### src/rtl/core_if_id_ibuf_pkg.sv
// Core-wide defines and shared types for the fetch->decode instruction buffer.
//   CORE_INST_WIDTH / CORE_PC_WIDTH : instruction and PC widths
//   CORE_NOP_INST                   : instruction presented while the buffer is empty
//   CORE_IBUF_DEPTH                 : default instruction-buffer depth
// The package carries the buffer entry layout and the idle (empty) head value.
`ifndef CORE_DEFINES_V
`define CORE_DEFINES_V
`define CORE_INST_WIDTH 32
`define CORE_PC_WIDTH   32
`define CORE_NOP_INST   32'h00000013
`define CORE_IBUF_DEPTH 4
`endif

package core_if_id_ibuf_pkg;

  localparam int unsigned INST_W = `CORE_INST_WIDTH;
  localparam int unsigned PC_W   = `CORE_PC_WIDTH;

  localparam logic [INST_W-1:0] NOP_INST = `CORE_NOP_INST;

  // One buffered fetch result: instruction, its PC and the fetch-time prediction.
  typedef struct packed {
    logic [INST_W-1:0] inst;
    logic [PC_W-1:0]   pc;
    logic              bj_pred;
  } ibuf_entry_t;

  // Head value shown to decode when nothing is buffered.
  function automatic ibuf_entry_t idle_entry();
    ibuf_entry_t e;
    e.inst    = NOP_INST;
    e.pc      = '0;
    e.bj_pred = 1'b0;
    return e;
  endfunction

endpackage

### src/rtl/core_if_id_ibuf.sv
// Instruction buffer between fetch and decode: a circular FIFO of
// {instruction, PC, prediction bit} with valid/ready handshakes on both sides
// and a flush input that discards all buffered entries.
// Ports:
//   clk, rst_n                 clock, asynchronous active-low reset
//   valid_in / ready_in        fetch-side handshake (ready_in = not full)
//   i_inst, i_pc, i_branch_jump_predict   pushed entry
//   valid_out / ready_out      decode-side handshake (valid_out = not empty)
//   o_inst, o_pc, o_branch_jump_predict   head entry (NOP/0/0 when empty)
//   i_pipe_flush_req           discard everything at the next edge
//   o_occupancy                registered number of valid entries
module core_if_id_ibuf
  import core_if_id_ibuf_pkg::*;
#(
  parameter int unsigned DEPTH = `CORE_IBUF_DEPTH,
  parameter int unsigned PTR_W = $clog2(DEPTH)
) (
  input  logic                        clk,
  input  logic                        rst_n,
  input  logic                        valid_in,
  output logic                        ready_in,
  input  logic [`CORE_INST_WIDTH-1:0] i_inst,
  input  logic [`CORE_PC_WIDTH-1:0]   i_pc,
  input  logic                        i_branch_jump_predict,
  output logic                        valid_out,
  input  logic                        ready_out,
  output logic [`CORE_INST_WIDTH-1:0] o_inst,
  output logic [`CORE_PC_WIDTH-1:0]   o_pc,
  output logic                        o_branch_jump_predict,
  input  logic                        i_pipe_flush_req,
  output logic [PTR_W:0]              o_occupancy
);

  localparam int unsigned ENTRY_W = INST_W + PC_W + 1;

  localparam logic [PTR_W-1:0] PTR_ONE  = PTR_W'(1);
  localparam logic [PTR_W:0]   CNT_ONE  = (PTR_W+1)'(1);
  localparam logic [PTR_W:0]   CNT_FULL = (PTR_W+1)'(DEPTH);

  logic [PTR_W-1:0] wr_ptr_q, wr_ptr_d;
  logic [PTR_W-1:0] rd_ptr_q, rd_ptr_d;
  logic [PTR_W:0]   count_q,  count_d;

  // Storage is deliberately left unreset; count gates its visibility.
  logic [ENTRY_W-1:0] mem_q [DEPTH];

  logic        empty;
  logic        full;
  logic        push;
  logic        pop;
  ibuf_entry_t entry_in;
  ibuf_entry_t head;

  assign empty = (count_q == '0);
  assign full  = (count_q == CNT_FULL);

  // Both handshake outputs come from registered state only.
  assign ready_in  = ~full;
  assign valid_out = ~empty;

  assign push = valid_in  & ~full  & ~i_pipe_flush_req;
  assign pop  = ready_out & ~empty & ~i_pipe_flush_req;

  assign entry_in.inst    = i_inst;
  assign entry_in.pc      = i_pc;
  assign entry_in.bj_pred = i_branch_jump_predict;

  always_comb begin
    wr_ptr_d = wr_ptr_q;
    rd_ptr_d = rd_ptr_q;
    count_d  = count_q;
    if (i_pipe_flush_req) begin
      wr_ptr_d = '0;
      rd_ptr_d = '0;
      count_d  = '0;
    end else begin
      if (push) begin
        wr_ptr_d = wr_ptr_q + PTR_ONE;
      end
      if (pop) begin
        rd_ptr_d = rd_ptr_q + PTR_ONE;
      end
      unique case ({push, pop})
        2'b10:   count_d = count_q + CNT_ONE;
        2'b01:   count_d = count_q - CNT_ONE;
        default: count_d = count_q;
      endcase
    end
  end

  always_ff @(posedge clk or negedge rst_n) begin
    if (!rst_n) begin
      wr_ptr_q <= '0;
      rd_ptr_q <= '0;
      count_q  <= '0;
    end else begin
      wr_ptr_q <= wr_ptr_d;
      rd_ptr_q <= rd_ptr_d;
      count_q  <= count_d;
    end
  end

  always_ff @(posedge clk) begin
    if (push) begin
      mem_q[wr_ptr_q] <= entry_in;
    end
  end

  assign head = empty ? idle_entry() : ibuf_entry_t'(mem_q[rd_ptr_q]);

  assign o_inst                = head.inst;
  assign o_pc                  = head.pc;
  assign o_branch_jump_predict = head.bj_pred;
  assign o_occupancy           = count_q;

endmodule

### config.mk
export PLATFORM = asap7
export DESIGN_NAME = core_if_id_ibuf
export DESIGN_NICKNAME = d
export VERILOG_FILES = /design/src/rtl/core_if_id_ibuf_pkg.sv /design/src/rtl/core_if_id_ibuf.sv
export SDC_FILE = /design/constraint.sdc
export NUM_CORES = 1
export LEC_CHECK = 0
export BUFFER_PORTS_ARGS = -buffer_cell BUFx2_ASAP7_75t_R
export CAP_MARGIN = 15
export CORE_UTILIZATION = 47
export CORNER = TC
export DETAILED_ROUTE_END_ITERATION = 7
export PLACE_DENSITY = 0.68
export SLEW_MARGIN = 0
export SYNTH_ARGS = -nofsm -noshare
export SYNTH_HDL_FRONTEND = slang
export SYNTH_SLANG_ARGS = --single-unit
### constraint.sdc
# times in ps, capacitances in fF
create_clock -name clk -period 260 [get_ports clk]
set_input_delay 13 -clock clk [delete_from_list [all_inputs] [get_ports clk]]
set_output_delay 13 -clock clk [all_outputs]
set_load 5 [all_outputs]
## Word level (Yosys, flattened, before mapping)

Memories as Yosys holds them, arrays and structs flattened.
Index checks and enable logic that the tools add are counted.

- $add $sub $neg: 4
- Equal/unequal tests: 3
- Multiplexer cells: 9
- Bitwise logic cells: 7
- Reductions and logical operators: 4

Operators with widths:

| kind | number |
|---|---|
| 65-bit two-way mux | 1 |
| 2-bit two-way mux | 4 |
| 3-bit case mux with 2 select lines | 1 |
| 2-bit by 1-bit adder with 2-bit output, second input constant | 2 |
| 1-bit AND | 4 |
| 2-bit nonzero test | 2 |
| 3-bit by 1-bit adder with 3-bit output, second input constant | 1 |
| 3-bit == test, second input constant | 1 |
| 3-bit zero test | 1 |
| 3-bit two-way mux | 1 |
| 1-bit NOT | 3 |
| 3-bit nonzero test | 1 |
| 3-bit by 1-bit subtractor with 3-bit output, second input constant | 1 |
| 2-bit by 1-bit == test with 1-bit output, second input constant | 1 |
| 2-bit == test, second input constant | 1 |
| 1-bit two-way mux | 2 |

- Bits in registers: 7
- Memory bits (writable): 260
- Input port bits: 70
- Output and inout bits: 70
- Word-level logic and storage cells: 31
- Memories: 1

Memory list:

| name | depth | bits a word | rd ports | clocked after Yosys merged registers in | wr ports | RTL line | source |
|---|---|---|---|---|---|---|---|
| mem_q | 4 | 65 | 1 | 0 | 1 | core_if_id_ibuf.sv:45 | `logic [ENTRY_W-1:0] mem_q [DEPTH];` |

## Logic depth before layout (Yosys ltp)

- Depth after elaboration: 7
- Depth in mapped cells: 7
- Depth with buffers taken out: 4

## Least setup slack after synthesis

OpenSTA, ideal clock, no wires.

- Kind: register -> register
- From: reg count_q[0] (netlist: o_occupancy[0])
- To: mem mem_q[0][10] (netlist bit)
- Library setup time: 17.2 ps
- Data arrival time: 245.3 ps
- Data required time: 242.8 ps
- Path slack: -2.5 ps
- Stages on the path, launching flop included: 7
- Buffers on the path: 2
- Clock period less this slack: 262.5 ps
- Cells stage by stage: DFFASRHQNx1 > INVx3 > OA31x2 > BUFx12f > BUFx12f > AND3x1 > AO21x2

- Cells in the longest elaborated chain, start to end: 6

Ends and longest elaborated chain:

| what | RTL line | source |
|---|---|---|
| start, declared | core_if_id_ibuf.sv:42 | `logic [PTR_W:0] count_q, count_d;` |
| start signal, assigned | core_if_id_ibuf.sv:99 | `count_q <= count_d;` |
| 3-bit == test | core_if_id_ibuf.sv:55 | `assign full = (count_q == CNT_FULL);` |
| 1-bit NOT | core_if_id_ibuf.sv:61 | `assign push = valid_in & ~full & ~i_pipe_flush_req;` |
| 1-bit AND (2 in a row) | core_if_id_ibuf.sv:61 |  |
| 1-bit two-way mux | core_if_id_ibuf.sv:104 | `if (push) begin` |
| 1-bit two-way mux (implied by the code) | core_if_id_ibuf.sv:105 | `mem_q[wr_ptr_q] <= entry_in;` |
| end, declared | core_if_id_ibuf.sv:45 |  |

No other way between the ends.

## Worst setup path after layout

- From: reg rd_ptr_q[1]
- To: out o_inst[19]

- Cells in the longest elaborated chain, start to end: 2

Ends and longest elaborated chain:

| what | RTL line | source |
|---|---|---|
| start, declared | core_if_id_ibuf.sv:41 | `logic [PTR_W-1:0] rd_ptr_q, rd_ptr_d;` |
| start signal, assigned | core_if_id_ibuf.sv:98 | `rd_ptr_q <= rd_ptr_d;` |
| memory read 4 x 65 bit | -- |  |
| 65-bit two-way mux | core_if_id_ibuf.sv:109 | `assign head = empty ? idle_entry() : ibuf_entry_t'(mem_q[rd_ptr_q]);` |
| end, declared | core_if_id_ibuf.sv:27 | `` output logic [`CORE_INST_WIDTH-1:0] o_inst, `` |

No other way between the ends.

==> metrics.md <==
| Metric | Value |
|---|---|
| Sequential area share after synthesis | `40.9%` |
| Worst Tran Pin Value | `186 ps` |
| Total GRT Usage | `11.9%` |
| Die Height | `about 22 µm` |
| Fmax | `about 2.5 GHz` |
| Synth-to-Final Area Change | `35.5%` |
| Initial DRC count | `317` |
| CP max stage cell | `OA211x2` |
| # nets final | `2122` |
| Asr flop ratio synth | `2.62%` |
| Share of layout cells above drive strength 1 | `roughly 52%` |
| YS warnings | `1` |
| Hpwl dp | `2580 µm` |
| CP Data Required Time | `247 ps` |
| Maximum vdd drop | `about 5.9 mV` |
| Post-layout minimum cycle time | `between 400 and 500 ps` |
| RSZ-0062 raised after global routing | `true` |
| TritonCTS clock tree | `built` |
| Status | `finished with violations` |
| Crit path cell chain | `BUFx10 > OA211x2 > OA21x2 > BUFx6f` |
| Synth cell types | `32` |
| GP Congestion | `0.541` |
| Core area | `402 µm²` |
| Post-Syn Instances | `1558` |
| PnR Total Power | `approximately 4700 µW` |
| Critical path class | `reg2out` |
| Port bufs | `139` |
| Worst skew pair latency | `96 ps` |
| Slew Limit Fails | `0` |
| # setup viols final | `331` |
| Ys flop type | `DFFHQNx1` |
| Die width | `22.2 µm` |
| Final TNS setup | `-12686 ps` |
| Sink Count | `about 270` |
| Residual DRC | `0` |
| WP buf/inv | `2` |
| Setup Skew | `6.96 ps` |
| Die area | `494 µm²` |
| ANT cells | `0` |
| Max_slew headroom | `42.0%` |
| Max_cap viols | `0` |
| Setup crit end kind | `output port` |
| Fin worst setup slack | `-148 ps` |
| WL per Instance | `between 2 and 2.5 µm` |
| Vias in the first global route | `between 10000 and 15000` |
| Antenna Violating Nets Remaining | `0` |
| Total wire length | `between 5000 and 6000 µm` |
| Vias | `roughly 16000` |
| Final Hold Viols | `0` |
| Hold/Removal Path Class | `in2reg` |
| Crit path DAT | `395 ps` |
| Failing checks | `setup timing` |
| Family with the most delay on the worst path | `compound AO/OA/AOI/OAI gates` |
| Largest net degree at the start of global routing | `between 80 and 90` |
| PwrDens | `18100 nW/µm²` |
| Clk buf depth | `3` |
| Largest stage delay, worst path | `87 ps` |
| Seq cells post-synth | `267` |
| Period utilization | `157%` |
| Mapped Area | `192 µm²` |
| First-pass GRT wire length | `~7500 µm` |
| Root buffer cell | `BUFx4` |
| Critical Path Start Type | `register` |
| Initial Utilization | `between 40% and 50%` |
| Clk pin slew, worst setup/hold paths | `16 ps` |
| Mapped Avg Cell Area | `0.123 µm²` |
| H-tree lvl count | `2` |
| Worst-path fanout max | `65` |
| Pre-CTS WS | `-5.38 ps` |
| Row cnt | `74` |
| Gr ovfl total | `0` |
| LEAKAGE | `between 0.2 and 0.3 µW` |
| Initial DRT Pass Iterations | `4` |
| I/O pin cnt | `140` |
| Vias/cell | `7.31` |
| CTS Buf Count | `34` |
through the flow:
stage / instance area (µm²) / std cells / hold slack [ps] / util [%]
CTS: 242 / 2142 / 1.02 / 60.2
finish: 260 / 2220 / 5.92 / 64.7
floorplan: 192 / 1564 / -8.16 / -
global route: 260 / 2220 / 0.770 / 64.7
detailed placement: 200 / 1766 / 12.9 / 49.8
global placement: 200 / 1766 / 13.2 / 49.8
cells in the final DEF (no fill, tap or decap), types with 66 or more instances in the layout:
cell type / n
INVx1: 264
DFFHQNx1: 260
AOI21x1: 66
BUFx2: 355
OR3x1: 143
NAND2x1: 122
AO21x2: 90
AND3x1: 71
OA21x2: 193
BUFx12f: 73
BUFx6f: 120
OA211x2: 131
worst register-to-register path, stage by stage, from the launching register on:
cell	delay [ps]
DFFASRHQNx1	66
BUFx3	32
BUFx6f	20
AO31x2	26
BUFx6f	25
NOR2x2	32
BUFx3	32
BUFx6f	20
OA21x2	22
cell families after synthesis:
group,share of synthesized area (%)
xor+xnor,0.250
buf+inv,13.3
flops,40.9
compound gates,29.4
other cells,0.0228
simple gates,16.2
metal layers:
layer	wire, µm	part of all wire (%)	track usage [%]
M3	2610	49	24.5
M2	1970	37	28.3
M4	653	12	2.67
M5	145	2.7	2.49
M7	0	0	0
M6	0	0	0
state kept, by name (all words and copies together), names as in the netlist:
name / flops
rd_ptr_q: 2
mem_q: 260
o_occupancy: 3
wr_ptr_q: 2
final cells by class:
class,instances,area [µm²]
Multi-Input combinational cell,886,89.2
Tap cell,148,4.32
Timing Repair Buffer,586,67.8
Fill cell,2002,142
Clock buffer,56,8.15
Inverter,270,12.0
Sequential cell,267,78.5
Tie cell,7,0.306
where the power goes:
group          switching [µW]  leakage [µW]  internal [µW]
clock network             441        0.0107            576
registers                 247        0.0607           1900
logic                     637         0.206            900
what timing repair did:
item	in CTS	in global routing
setup buffers	19	42
hold endpoints to repair	274	0
pin swaps	16	136
gates cloned	25	45
hold buffers	276	0
gates resized for setup	273	212
endpoints found under the setup margin	129	330
final timing paths:
kind	start	endpoint	slack [ps]	depth (start not counted)
setup / recovery	rd_ptr_q[1]	o_inst[19]	-148	4
hold reg to reg	mem_q[3][26]	mem_q[3][26]	67	2
min in group asynchronous	rst_n	o_occupancy[1]	8	7
max in group asynchronous	rst_n	rd_ptr_q[0]	233	7
setup reg to reg	o_occupancy[1]	mem_q[2][51]	-30	8
hold / removal	ready_out	o_occupancy[0]	6	6
Yosys cell counts (3+ instances only):
master	n	area (µm²)
BUFx6f	15	2.19
OA211x2	131	15.3
AND3x1	72	6.30
AO21x2	90	9.19
BUFx4f	8	0.933
NOR2x1	3	0.262
OA21x2	193	19.7
BUFx2	80	5.83
BUFx12f	10	2.62
DFFHQNx1	260	75.8
NAND2x1	131	11.5
AOI21x1	66	7.70
DFFASRHQNx1	7	2.65
INVx1	265	11.6
BUFx3	23	2.01
AO21x1	41	3.59
OR3x1	143	12.5
Power figures use the tool's default switching activity.
